## src/rtl/core_issue_window.sv

```systemverilog
// core_issue_window
//
// In-order issue window for the TOY core. Buffers up to DEPTH fetched
// instructions in an age-ordered FIFO (slot 0 oldest), tracks the single
// outstanding load destination in a one-entry scoreboard, and issues up to
// ISSUE_W instructions per cycle from the head of the window.
//
// Instruction fields: [15:12] opcode, [11:8] rd, [7:4] rs, [3:0] rt.
//
// Ports:
//   clk_i, rst_i        clock, asynchronous active-high reset
//   fetch_valid_i       fetch offers fetch_instr_i / fetch_pc_i
//   fetch_ready_o       a slot is free (registered state only)
//   issue_valid_o       per-lane issue strobes, contiguous from lane 0
//   issue_instr_o       lane k word in bits [16k+15:16k]
//   issue_pc_o          lane k pc in bits [8k+7:8k]
//   ctrl_done_i         issued control op resolved
//   ctrl_taken_i        resolved control op redirected (flushes the window)
//   lsu_done_i          outstanding memory op completed
//   mem_busy_o          a memory op is outstanding
//   halted_o            a halt has issued; terminal until reset
module core_issue_window #(
   parameter int unsigned DEPTH   = 4,
   parameter int unsigned ISSUE_W = 2
) (
   input  logic                   clk_i,
   input  logic                   rst_i,
   input  logic                   fetch_valid_i,
   input  logic [15:0]            fetch_instr_i,
   input  logic [7:0]             fetch_pc_i,
   output logic                   fetch_ready_o,
   output logic [ISSUE_W-1:0]     issue_valid_o,
   output logic [16*ISSUE_W-1:0]  issue_instr_o,
   output logic [8*ISSUE_W-1:0]   issue_pc_o,
   input  logic                   ctrl_done_i,
   input  logic                   ctrl_taken_i,
   input  logic                   lsu_done_i,
   output logic                   mem_busy_o,
   output logic                   halted_o
);

   localparam int unsigned CW = $clog2(DEPTH + 1);
   localparam logic [CW-1:0] DEPTH_C = CW'(DEPTH);

   typedef enum logic [1:0] {
      StRun,
      StWaitCtrl,
      StHalted
   } state_e;

   // ------------------------------------------------------------------
   // Opcode decode
   // ------------------------------------------------------------------
   function automatic logic reads_rs(input logic [3:0] op);
      return op inside {[4'h1:4'h6]};
   endfunction

   function automatic logic reads_rt(input logic [3:0] op);
      return op inside {[4'h1:4'h6], 4'ha, 4'hb};
   endfunction

   function automatic logic reads_rd(input logic [3:0] op);
      return op inside {4'h9, 4'hb, 4'hc, 4'hd, 4'he};
   endfunction

   function automatic logic writes_rd(input logic [3:0] op);
      return op inside {[4'h1:4'h8], 4'ha, 4'hf};
   endfunction

   function automatic logic is_mem(input logic [3:0] op);
      return op inside {[4'h8:4'hb]};
   endfunction

   function automatic logic is_load(input logic [3:0] op);
      return op inside {4'h8, 4'ha};
   endfunction

   function automatic logic is_ctrl(input logic [3:0] op);
      return op inside {[4'hc:4'hf]};
   endfunction

   function automatic logic is_halt(input logic [3:0] op);
      return op == 4'h0;
   endfunction

   // ------------------------------------------------------------------
   // State
   // ------------------------------------------------------------------
   state_e        state_q;
   logic [CW-1:0] count_q;
   logic          mem_busy_q;
   logic [3:0]    pend_rd_q;
   logic [15:0]   slot_instr_q [DEPTH];
   logic [7:0]    slot_pc_q    [DEPTH];
   logic [15:0]   slot_instr_d [DEPTH];
   logic [7:0]    slot_pc_d    [DEPTH];
   logic [CW-1:0] count_d;

   // Issue scan results
   logic [ISSUE_W-1:0] issue_valid;
   logic [CW-1:0]      issue_cnt;
   logic               issue_mem;
   logic               issue_load;
   logic [3:0]         issue_ld_rd;
   logic               lead_ctrl;
   logic               lead_halt;

   // Scan scratch
   logic        scan_go;
   logic        blk;
   logic        pend_valid;
   logic        mem_taken;
   logic [15:0] lane_dirty;
   logic [3:0]  op;
   logic [3:0]  rd;
   logic [3:0]  rs;
   logic [3:0]  rt;

   logic          accept;
   logic          flush;
   logic          wr_en;
   logic [CW-1:0] wr_pos;

   assign fetch_ready_o = (count_q < DEPTH_C) && (state_q != StHalted);
   assign mem_busy_o    = mem_busy_q;
   assign halted_o      = (state_q == StHalted);
   assign issue_valid_o = issue_valid;

   // pend_rd of zero means no register is waiting (R0 is never dirty, stores leave it zero)
   assign pend_valid = mem_busy_q && (pend_rd_q != 4'd0);

   // ------------------------------------------------------------------
   // Issue scan: lane k examines slot k, stopping at the first empty or
   // blocked slot. lane_dirty collects destinations issued earlier this cycle.
   // ------------------------------------------------------------------
   always_comb begin
      issue_valid = '0;
      issue_cnt   = '0;
      issue_mem   = 1'b0;
      issue_load  = 1'b0;
      issue_ld_rd = 4'd0;
      lead_ctrl   = 1'b0;
      lead_halt   = 1'b0;
      scan_go     = (state_q == StRun);
      mem_taken   = 1'b0;
      lane_dirty  = 16'd0;
      blk         = 1'b0;
      op          = 4'd0;
      rd          = 4'd0;
      rs          = 4'd0;
      rt          = 4'd0;
      for (int k = 0; k < int'(ISSUE_W); k++) begin
         op  = slot_instr_q[k][15:12];
         rd  = slot_instr_q[k][11:8];
         rs  = slot_instr_q[k][7:4];
         rt  = slot_instr_q[k][3:0];
         blk = 1'b0;
         if (CW'(k) >= count_q) blk = 1'b1;
         // RAW and WAW against the outstanding load
         if (pend_valid && ((reads_rs(op) && rs == pend_rd_q) ||
                            (reads_rt(op) && rt == pend_rd_q) ||
                            ((reads_rd(op) || writes_rd(op)) && rd == pend_rd_q))) begin
            blk = 1'b1;
         end
         // RAW against an older lane in this same cycle
         if ((reads_rs(op) && lane_dirty[rs]) || (reads_rt(op) && lane_dirty[rt]) ||
             (reads_rd(op) && lane_dirty[rd])) begin
            blk = 1'b1;
         end
         if (is_mem(op) && (mem_busy_q || mem_taken)) blk = 1'b1;
         if ((is_ctrl(op) || is_halt(op)) && k != 0) blk = 1'b1;
         if (is_halt(op) && mem_busy_q) blk = 1'b1;

         if (scan_go && !blk) begin
            issue_valid[k] = 1'b1;
            issue_cnt      = issue_cnt + 1'b1;
            if (writes_rd(op) && rd != 4'd0) lane_dirty[rd] = 1'b1;
            if (is_mem(op)) begin
               mem_taken   = 1'b1;
               issue_mem   = 1'b1;
               issue_load  = is_load(op);
               issue_ld_rd = rd;
            end
            // Control transfers and halts only reach here from lane 0 and issue alone
            if (is_ctrl(op)) begin
               lead_ctrl = 1'b1;
               scan_go   = 1'b0;
            end
            if (is_halt(op)) begin
               lead_halt = 1'b1;
               scan_go   = 1'b0;
            end
         end else begin
            scan_go = 1'b0;
         end
      end
   end

   always_comb begin
      issue_instr_o = '0;
      issue_pc_o    = '0;
      for (int k = 0; k < int'(ISSUE_W); k++) begin
         issue_instr_o[16*k +: 16] = slot_instr_q[k];
         issue_pc_o[8*k +: 8]      = slot_pc_q[k];
      end
   end

   // ------------------------------------------------------------------
   // Compaction: survivors shift down by issue_cnt, a fetched word lands
   // just above them. A taken redirect empties the window and drops the fetch.
   // ------------------------------------------------------------------
   assign accept = fetch_valid_i && fetch_ready_o;
   assign flush  = (state_q == StWaitCtrl) && ctrl_done_i && ctrl_taken_i;
   assign wr_en  = accept && !flush;
   assign wr_pos = count_q - issue_cnt;

   always_comb begin
      for (int i = 0; i < int'(DEPTH); i++) begin
         slot_instr_d[i] = slot_instr_q[i];
         slot_pc_d[i]    = slot_pc_q[i];
         for (int j = 0; j < int'(DEPTH); j++) begin
            if (j == i + int'(issue_cnt)) begin
               slot_instr_d[i] = slot_instr_q[j];
               slot_pc_d[i]    = slot_pc_q[j];
            end
         end
         if (wr_en && CW'(i) == wr_pos) begin
            slot_instr_d[i] = fetch_instr_i;
            slot_pc_d[i]    = fetch_pc_i;
         end
      end
      if (flush) begin
         count_d = '0;
      end else begin
         count_d = count_q - issue_cnt + {{(CW-1){1'b0}}, wr_en};
      end
   end

   always_ff @(posedge clk_i or posedge rst_i) begin
      if (rst_i) begin
         count_q <= '0;
         for (int i = 0; i < int'(DEPTH); i++) begin
            slot_instr_q[i] <= 16'd0;
            slot_pc_q[i]    <= 8'd0;
         end
      end else begin
         count_q <= count_d;
         for (int i = 0; i < int'(DEPTH); i++) begin
            slot_instr_q[i] <= slot_instr_d[i];
            slot_pc_q[i]    <= slot_pc_d[i];
         end
      end
   end

   // ------------------------------------------------------------------
   // Window FSM and memory scoreboard
   // ------------------------------------------------------------------
   always_ff @(posedge clk_i or posedge rst_i) begin
      if (rst_i) begin
         state_q    <= StRun;
         mem_busy_q <= 1'b0;
         pend_rd_q  <= 4'd0;
      end else begin
         unique case (state_q)
            StRun: begin
               if (lead_halt) begin
                  state_q <= StHalted;
               end else if (lead_ctrl) begin
                  state_q <= StWaitCtrl;
               end
            end
            StWaitCtrl: begin
               if (ctrl_done_i) state_q <= StRun;
            end
            StHalted: begin
               state_q <= StHalted;
            end
            default: begin
               state_q <= StRun;
            end
         endcase

         // A memory op can only issue while idle, so it never races lsu_done_i
         if (issue_mem) begin
            mem_busy_q <= 1'b1;
            pend_rd_q  <= issue_load ? issue_ld_rd : 4'd0;
         end else if (lsu_done_i) begin
            mem_busy_q <= 1'b0;
            pend_rd_q  <= 4'd0;
         end
      end
   end

endmodule
```

## config.mk

```make
export PLATFORM = ihp-sg13g2
export DESIGN_NAME = core_issue_window
export DESIGN_NICKNAME = d
export VERILOG_FILES = /design/src/rtl/core_issue_window.sv
export SDC_FILE = /design/constraint.sdc
export NUM_CORES = 1
export LEC_CHECK = 0
export BUFFER_PORTS_ARGS = -buffer_cell sg13g2_buf_2
export CAP_MARGIN = 20
export CORE_ASPECT_RATIO = 0.5
export CORE_MARGIN = 20
export CORE_UTILIZATION = 64
export DETAILED_ROUTE_END_ITERATION = 8
export GPL_TIMING_DRIVEN = 0
export PLACE_DENSITY = 0.88
export SLEW_MARGIN = 20
export SYNTH_ARGS = -nofsm -noshare
export SYNTH_HDL_FRONTEND = slang
export SYNTH_SLANG_ARGS = --single-unit
```

## constraint.sdc

```tcl
create_clock -name clk_i -period 6.47 [get_ports clk_i]
set_clock_uncertainty 0.15 [all_clocks]
set_input_delay 1.294 -clock clk_i [delete_from_list [all_inputs] [get_ports clk_i]]
set_output_delay 1.294 -clock clk_i [all_outputs]
set_load 0.005 [all_outputs]
```

==> run metrics, run 1 <==
total congestion overflow 0; failing checks fanout limit; status finished with violations; Setup CP Type reg -> out; Sink Count 106; clock latency on the worst-skew pair 300 ps; Internal 2650 uW; worst path required time 5030 ps; Tapcells 0; Reg power frac 0.372; first-pass GRT wire length 44.7 mm; reg2reg setup slack 3300 ps; Post-CTS Setup Inserts 0; Reg2Reg Depth 17; root buffer cell buf_8; critical path arrival 2260 ps; post-synthesis xor/xnor area fraction 0.0418; fraction of power spent switching nets 0.342; Final setup viols 0; Clock power frac 0.141; Die Span X 232 um; Tcrit/Tclk final 0.573; CP Capture Type primary output; CP Launch Type flip-flop; Hold-fix buffers, CTS 0; Routed wire per std cell 33.7 um; Synth Instances 705; sequential element share of the synthesized area 0.440; VDD IR max 5620 uV; Fillers 665; Reg-to-Reg End issue_instr_o[9]; vias in the first global route 6040; Resized Gates After CTS 0; worst-path maximum fanout 8; area delta synth->final 16.6%; Sw Pwr 1380 uW; Tmin final 3710 ps; Cell variety after synth 36; Diodes inserted 0; core area 17400 um2; Post-Syn Area 11800 um2; leak pwr 0.340 uW; RR Startpoint issue_instr_o[9]; CTS tree built; boundary pin count 83; Crit path buffers/inverters 7; RSZ-0062 raised after global routing no; largest net degree at the start of global routing 17; maxcap violations 0; GRT Total Usage 0.124; Comb power frac 0.487; post-synthesis mux area share 0.148; crit-path cells buf_4, buf_1, xor2_1, nor4_1, a221oi_1, nand2_2, inv_2, and4_1, nand2_1, buf_4, inv_8, buf_2, buf_2; most frequent cells in the layout buf_1 (142), dfrbpq_1 (106), buf_2 (97), mux2_1 (96), nand2_1 (63); Clock Pin Slew Worst Setup and Hold Paths 30 ps; Worst Max-Slew Pin Slew 411 ps; Cell Rows 24; Final ANT Viol Nets 0; CTS max path bufs 2; layout cell share with drive strength beyond 1 0.153; Final HPWL DP 21.9 mm; Final Wtd Congestion 0.488; Seq cells post-synth 106; Compound-Gate Fraction of Synth Area 0.149; WHS Endpoint state_q[0]; IO buf count 82; synthesized net count 735; maximum clock rate 270 MHz; Num CTS Buffers 17; worst rel slew slack 0.836; beginning of the worst hold path state_q[1]; max-fanout violation count 1; DRC 0; DIE AREA 31600 um2; Hold WC Path Type reg -> reg; Critical Path Max Stage Delay 380 ps; antenna violations before repair 0; slowest CP cell a221oi_1; synth warn 1; Power Density 293 nW/um2; commonest non-fill, non-tap cell in the layout buf_1; 1st-pass router iterations 5; cell family with most CP delay buffers and inverters; Initial DRC Count 558; Die Y 136 um; mean post-synth cell area 16.7 um2; hold path depth 1; largest family of logic cells by synthesized area compound AO/OA/AOI/OAI gates; setup TNS 0 ps; nets@finish 895; post-layout util 0.792; initial core utilization 0.680; Hold Vio Cnt, Final 0; final WL 29.3 mm; via count 6098; fin. max-slew vios 0; Simple-Gate Fraction of Synth Area 0.118; # H-tree levels 4; via-per-instance ratio 7.02
worst max path at each step:
stage                     startpoint               end  slack (ps)  depth (start not counted)
floorplan                      rst_i        count_q[0]        3000                          1
global placement               rst_i      pend_rd_q[1]        2260                          2
detailed placement  issue_instr_o[9]  issue_valid_o[1]        3180                         13
CTS                 issue_instr_o[9]  issue_valid_o[1]        2810                         13
global route        issue_instr_o[9]  issue_valid_o[1]        2650                         13
finish              issue_instr_o[9]  issue_valid_o[1]        2760                         13
flip-flops by register name, indices dropped and copies added, names as in the netlist:
signal         flops
count_q            3
issue_instr_o     32
issue_pc_o        16
mem_busy_o         1
pend_rd_q          4
slot_instr_q      32
slot_pc_q         16
state_q            2
cells in the mapped netlist:
master      n  area share
dfrbpq_1  106        0.44
mux2_1     96        0.15
buf_1      83       0.051
nand2_1    63       0.039
a21oi_1    49       0.038
o21ai_1    43       0.033
inv_1      37       0.017
a221oi_1   30       0.037
a21o_1     28       0.030
xor2_1     23       0.028
nor2b_1    20       0.015
buf_2      15       0.012
nor2_1     15      0.0092
a22oi_1    11       0.010
xnor2_1    11       0.014
nor3_1     10      0.0077
nor4_1     10      0.0092
nand3_1     9      0.0069
buf_4       8      0.0098
nand4_1     6      0.0055
and3_1      5      0.0054
nand2b_1    5      0.0038
or2_1       3      0.0023
or3_1       3      0.0032
and4_1      2      0.0025
buf_16      2      0.0077
buf_8       2      0.0040
or4_1       2      0.0025
a21oi_2     1      0.0012
inv_2       1     0.00061
inv_8       1      0.0015
nand2_2     1     0.00092
nand3b_1    1      0.0011
nor2_2      1     0.00092
nor3_2      1      0.0014
nor4_2      1      0.0018
area by class of cell:
cell class / instances / area, um2 / share of cell area
Timing Repair Buffer: 141 / 1170 / 0.0852
Inverter: 39 / 227 / 0.0165
Multi-Input combinational cell: 450 / 5390 / 0.392
Sequential cell: 106 / 5190 / 0.377
Buffer: 110 / 992 / 0.0721
Clock inverter: 6 / 32.7 / 0.00237
Clock buffer: 17 / 749 / 0.0545
metrics by stage:
| stage | area [um2] | hold WS, ps | setup WS, ps | total power, uW | instances |
|---|---|---|---|---|---|
| after CTS | 13800 | 127 | 2810 | 3980 | 869 |
| after global routing | 13800 | 150 | 2650 | 4200 | 869 |
| after floorplan | 11800 | 87.2 | 3000 | 2770 | 705 |
| after detailed placement | 13000 | 118 | 3180 | 3370 | 846 |
| after global placement | 12600 | 95.5 | 2260 | 3220 | 787 |
| final | 13800 | 124 | 2760 | 4030 | 869 |
kinds of logic after synthesis:
group / count (synthesis)
AO/OA/AOI/OAI: 162
flip-flops: 106
AND/OR/NAND/NOR: 158
multiplexers: 96
buffers and inverters: 149
XOR/XNOR: 34
power by group through the flow:
stage	registers (uW)	logic, uW	clock network [uW]
finish	1500	1960	567
global placement	1490	1730	0
detailed placement	1500	1870	0
CTS	1490	1920	568
floorplan	1440	1330	0
global route	1520	2090	589
metal layers:
metal	vias to the layer above	wire length, um	track usage
Metal1	2824	-	-
Metal2	2874	13900	0.310
Metal3	390	13200	0.197
Metal4	10	2160	0.00435
Metal5	-	35	0
(Power assumes the default switching activity.)
==> inputs of run 2 (changes only) <==
CORE_UTILIZATION = 54   (was 64)
PLACE_DENSITY = 0.79   (was 0.88)
clock period = 3.2 ns   (was 6.47 ns; I/O delays follow)
==> run 2 against run 1 <==
Against the previous run:
- the flow still finishes with violations (fanout limit)
- sequential power up 100%
- register-to-register slack worse by 3100 ps
- flip-flop and latch count is the same
- worst hold slack got worse by 9.9 ps
- non-clock buffer count grew 3
- combinational power increased by 100%
- clock power is 100% higher
- design area grew 0.17%
- via count shrank 2.6%
- critical endpoint is now issue_pc_o[4]
- largest cell class unchanged
- highest routed layer unchanged
==> run metrics, run 2 (synthesis gave the netlist of run 1 again) <==
status finished with violations; failing checks fanout limit; total congestion overflow 0 (unchanged); root buffer cell buf_8; Final Wtd Congestion 0.480 (-1.6%); largest net degree at the start of global routing 17 (unchanged); # H-tree levels 4 (unchanged); via count 5942 (-2.6%); Hold WC Path Type reg -> reg; Final HPWL DP 22.3 mm (+2.0%); Die Y 145 um (+6.3%); Comb power frac 0.484 (-0.003); DRC 0 (unchanged); clock latency on the worst-skew pair 300 ps (about the same); boundary pin count 83 (unchanged); routed wl Metal3 13.1 mm (-0.44%); fin. max-slew vios 0 (unchanged); CTS tree built; Internal 5370 uW (+100%); area delta synth->final 16.8%; Initial DRC Count 457 (-18%); WL Metal4 1.51 mm (-30%); CP Capture Type flip-flop; via-per-instance ratio 6.81 (-2.9%); Cell Rows 26 (+8.3%); Power Density 588 nW/um2 (+100%); maximum clock rate 337 MHz; worst-path maximum fanout 8 (unchanged); commonest non-fill, non-tap cell in the layout buf_1; fin area 13800 um2 (+0.17%); Sink Count 106 (unchanged); Hold-fix buffers, CTS 0 (unchanged); leak pwr 0.521 uW (+53%); Final ANT Viol Nets 0 (unchanged); worst rel slew slack 0.876 (+0.0401); maxcap violations 0 (unchanged); IO buf count 82 (unchanged); vias in the first global route 5903 (-2.3%); Layout Cells excl Fill 872 (+0.35%); CTS max path bufs 2 (unchanged); worst path required time 3240 ps (-1790 ps); CP Launch Type flip-flop; Hold Vio Cnt, Final 0 (unchanged); DP Area 13000 um2 (about the same); Worst Max-Slew Pin Slew 311 ps (-100 ps); DIE AREA 36000 um2 (+14%); fraction of power spent switching nets 0.338 (-0.00424); Tcrit/Tclk final 0.929; final WL 28.9 mm (-1.1%); initial core utilization 0.575 (-0.104); Tapcells 0 (unchanged); hold path depth 1 (unchanged); RSZ-0062 raised after global routing no; GRT Total Usage 0.106 (-0.0181); Hold WS 114 ps (-9.90 ps); Reg power frac 0.374 (+0.002); Tmin final 2970 ps; Reg2Reg Depth 18 (+1); Die Span X 249 um (+7.3%); Routed wire per std cell 33.2 um (-1.4%); most frequent cells in the layout buf_1 (144), dfrbpq_1 (106), buf_2 (98), mux2_1 (96), nand2_1 (63); 1st-pass router iterations 5 (unchanged); Diodes inserted 0 (unchanged); Post-CTS Setup Inserts 0 (unchanged); Final setup viols 0 (unchanged); core area 20500 um2 (+18%); Routed Metal2 length 14.1 mm (+1.3%); Clock Pin Slew Worst Setup and Hold Paths 30 ps (about the same); dpl cells 847 (+0.12%); nets@finish 898 (+0.34%); Sw Pwr 2740 uW (+99%); Clock power frac 0.142 (about the same); Setup CP Type reg -> reg; layout cell share with drive strength beyond 1 0.154 (+0.000620); first-pass GRT wire length 43.8 mm (-2.0%); Resized Gates After CTS 0 (unchanged); highest metal used Metal5; VDD IR max 6840 uV (+22%); antenna violations before repair 0 (unchanged); critical path arrival 3010 ps (+750 ps); Num CTS Buffers 17 (unchanged); max-fanout violation count 1 (unchanged)
run 2: cell count changes in the layout (fill, tap and decap cells not counted):
cell	previous run	this run
buf_1	142	144
buf_2	97	98
run 2: stage by stage:
step                setup WS (ps)   util  TNS, ps  total power (uW)
floorplan                     380      -        0              5590
global placement             -403  0.612   -40000              6550
detailed placement            164  0.633        0              6840
CTS                           137  0.671        0              8030
global route                  116  0.672        0              8480
finish                        229  0.672        0              8100
run 2: power by group through the flow:
stage | clock network [uW] | logic, uW | registers (uW)
6_report | 1150 | 3920 | 3030
3_5_place_dp | 0 | 3800 | 3030
5_1_grt | 1200 | 4210 | 3070
2_1_floorplan | 0 | 2680 | 2910
4_1_cts | 1160 | 3850 | 3020
3_3_place_gp | 0 | 3520 | 3030
run 2: area by class of cell:
class                   instances  area, um2
fillers                       986       6740
multi-input cells             450       5390
flip-flops and latches        106       5190
repair buffers                144       1200
plain buffers                 110        992
clock buffers                  17        749
inverters                      39        227
clock inverters                 6       32.7
run 2: final timing paths:
kind                                        from                to  slack, ps
worst max register to register  issue_instr_o[9]     issue_pc_o[4]        230
worst max-delay path            issue_instr_o[9]     issue_pc_o[4]        230
worst min-delay path                  state_q[1]        state_q[0]        110
worst min register to register        state_q[1]        state_q[0]        110
min in group asynchronous                  rst_i  issue_instr_o[8]        830
max in group asynchronous                  rst_i     issue_pc_o[0]       1350
run 2: layer usage:
layer | track usage | up-vias
Metal1 | - | 2827
Metal2 | 0.255 | 2821
Metal3 | 0.174 | 280
Metal4 | 0.000723 | 14
Metal5 | 0.00231 | -
run 2: critical path: stages (launching register included):
cell and delay, ps:
dfrbpq_1 190, buf_4 100, buf_1 200, xor2_1 120, nor4_1 180, a221oi_1 110
buf_2 120, nand2_2 40, inv_2 60, and4_1 110, nand2_1 40, buf_4 140
buf_4 120, buf_1 240, buf_1 220, buf_1 270, nand2_1 160, a221oi_1 180
a21o_1 110
==> inputs of run 3 (changes only) <==
CTS_BUF_LIST = sg13g2_buf_16   (was unset)
==> run 3 against run 2 <==
Against the previous run:
- the run still ends with fanout limit unresolved
- total power is 0.31% higher
- fmax is 1.1% higher
- routed wire length is 0.25% higher
- non-clock buffer count stayed put
- largest power group unchanged
- register-to-register slack better by 30 ps
- combinational power hardly changed
- critical endpoint unchanged
- die area stayed put
- critical path depth stayed put
- sequential share of layout area is 0.059 points lower
- cell count stayed put
==> run metrics, run 3 (synthesis gave the netlist of run 1 again) <==
RSZ-0062 raised after global routing no; Tot Pwr 8130 uW (+0.31%); CTS tree built; Final ANT Viol Nets 0 (unchanged); Tapcells 0 (unchanged); Setup CP Type reg -> reg; Layout Cells excl Fill 872 (unchanged); Tcrit/Tclk final 0.919 (-0.00983); Resized Gates After CTS 0 (unchanged); CTS max path bufs 2 (unchanged); fin area 13800 um2 (+0.16%); commonest non-fill, non-tap cell in the layout buf_1; cell family with most CP delay buffers and inverters; Clock Pin Slew Worst Setup and Hold Paths 30 ps (about the same); Tmin final 2940 ps (-31.5 ps); maxcap violations 0 (unchanged); # H-tree levels 4 (unchanged); Hold Vio Cnt, Final 0 (unchanged); Worst Max-Slew Pin Slew 312 ps (+0.508 ps); WHS Endpoint state_q[0]; dpl cells 847 (unchanged); routed wl Metal3 13.3 mm (+1.2%); Initial DRC Count 477 (+4.4%); crit-path most repeated cell buf_1; total congestion overflow 0 (unchanged); final WL 29.0 mm (+0.25%); Hold WC Path Type reg -> reg; first-pass GRT wire length 43.8 mm (about the same); nets@finish 898 (unchanged); worst-path maximum fanout 8 (unchanged); DP Area 13000 um2 (unchanged); CP Capture Type flip-flop; reg2reg setup slack 260 ps (+30 ps); vias in the first global route 5884 (-0.32%); Reg-to-Reg End issue_pc_o[4]; clock latency on the worst-skew pair 220 ps (-80 ps); via count 5888 (-0.91%); IO buf count 82 (unchanged); critical path arrival 2900 ps (-110 ps); area delta synth->final 16.9%; slowest CP cell buf_1; largest net degree at the start of global routing 17 (unchanged); beginning of the worst hold path state_q[1]; Die Y 145 um (unchanged); maximum clock rate 340 MHz (+1.1%); Reg2Reg Depth 18 (unchanged); Routed Metal2 length 14.1 mm (+0.49%); Sink Count 106 (unchanged); via-per-instance ratio 6.75 (-0.91%); Final setup viols 0 (unchanged); Crit path buffers/inverters 9 (unchanged); post-layout util 0.673 (+0.00106); 1st-pass router iterations 4 (-1); initial core utilization 0.575 (unchanged); WL Metal4 1.51 mm (-0.26%); worst rel slew slack 0.876 (about the same); Critical Path Source issue_instr_o[9]; layout cell share with drive strength beyond 1 0.154 (unchanged); leak pwr 0.520 uW (-0.25%); Routed wire per std cell 33.3 um (+0.25%); hold path depth 1 (unchanged); Final Wtd Congestion 0.480 (unchanged); boundary pin count 83 (unchanged); Die Span X 249 um (unchanged); root buffer cell buf_16; failing checks fanout limit; crit-path cells buf_4, buf_1, xor2_1, nor4_1, a221oi_1, buf_2, nand2_2, inv_2, and4_1, nand2_1, buf_4, buf_4, buf_1, buf_1, buf_1, nand2_1, a221oi_1, a21o_1; core area 20500 um2 (unchanged); VDD IR max 6700 uV (-2.0%); status finished with violations; RR Startpoint issue_instr_o[9]; Diodes inserted 0 (unchanged); max-fanout violation count 1 (unchanged); DIE AREA 36000 um2 (unchanged); fin. max-slew vios 0 (unchanged); Final HPWL DP 22.3 mm (unchanged); antenna violations before repair 0 (unchanged); most frequent cells in the layout buf_1 (144), dfrbpq_1 (106), buf_2 (98), mux2_1 (96), nand2_1 (63); Critical Path Max Stage Delay 260 ps (about the same); worst path required time 3160 ps (-80 ps); CP Launch Type flip-flop; Power Density 589 nW/um2 (+0.15%); DRC 0 (unchanged); Num CTS Buffers 17 (unchanged); GRT Total Usage 0.106 (+0.000240); Cell Rows 26 (unchanged)
[run 3: worst register-to-register path, stage delays in order (launching register included)]
cell and delay, ps:
dfrbpq_1 180, buf_4 100, buf_1 200, xor2_1 120
nor4_1 180, a221oi_1 110, buf_2 120, nand2_2 40
inv_2 70, and4_1 120, nand2_1 40, buf_4 140
buf_4 120, buf_1 230, buf_1 210, buf_1 260
nand2_1 160, a221oi_1 170, a21o_1 110
[run 3: repair_timing]
action | CTS | global route
hold buffers | 0 | 0
setup buffers | 0 | 2
endpoints found under the setup margin | 0 | 9
[run 3: metal layers]
| metal | vias up | GRT usage | share of wire |
|---|---|---|---|
| Metal2 | 2781 | 0.254 | 0.49 |
| Metal3 | 276 | 0.176 | 0.46 |
| Metal1 | 2825 | - | - |
| Metal4 | 6 | 0.00181 | 0.052 |
| Metal5 | - | 0.000961 | 0.0029 |
[run 3: layout make-up]
class                           count  area (um2)
Sequential cell                   106        5190
Clock inverter                      6        32.7
Buffer                            110         992
Fill cell                         985        6720
Multi-Input combinational cell    450        5390
Clock buffer                       17         771
Inverter                           39         227
Timing Repair Buffer              144        1200
[run 3: report_power, final]
part | switching, uW | total, uW | internal [uW]
clock network | 400 | 1170 | 772
logic | 2010 | 3920 | 1910
registers | 335 | 3040 | 2700
[run 3: through the flow]
step           setup slack, ps  hold slack (ps)  setup TNS (ps)
6_report                   260              112               0
5_1_grt                    127              130               0
4_1_cts                    137              114               0
3_5_place_dp               164              106               0
3_3_place_gp              -403             95.2          -40000
2_1_floorplan              380             87.2               0
[run 3: how the worst max path moves through the flow]
stage | end | cells past startpoint
finish | issue_pc_o[4] | 18
global route | slot_pc_q[6] | 16
CTS | issue_instr_o[21] | 16
detailed placement | issue_instr_o[19] | 16
global placement | pend_rd_q[3] | 2
floorplan | count_q[0] | 1
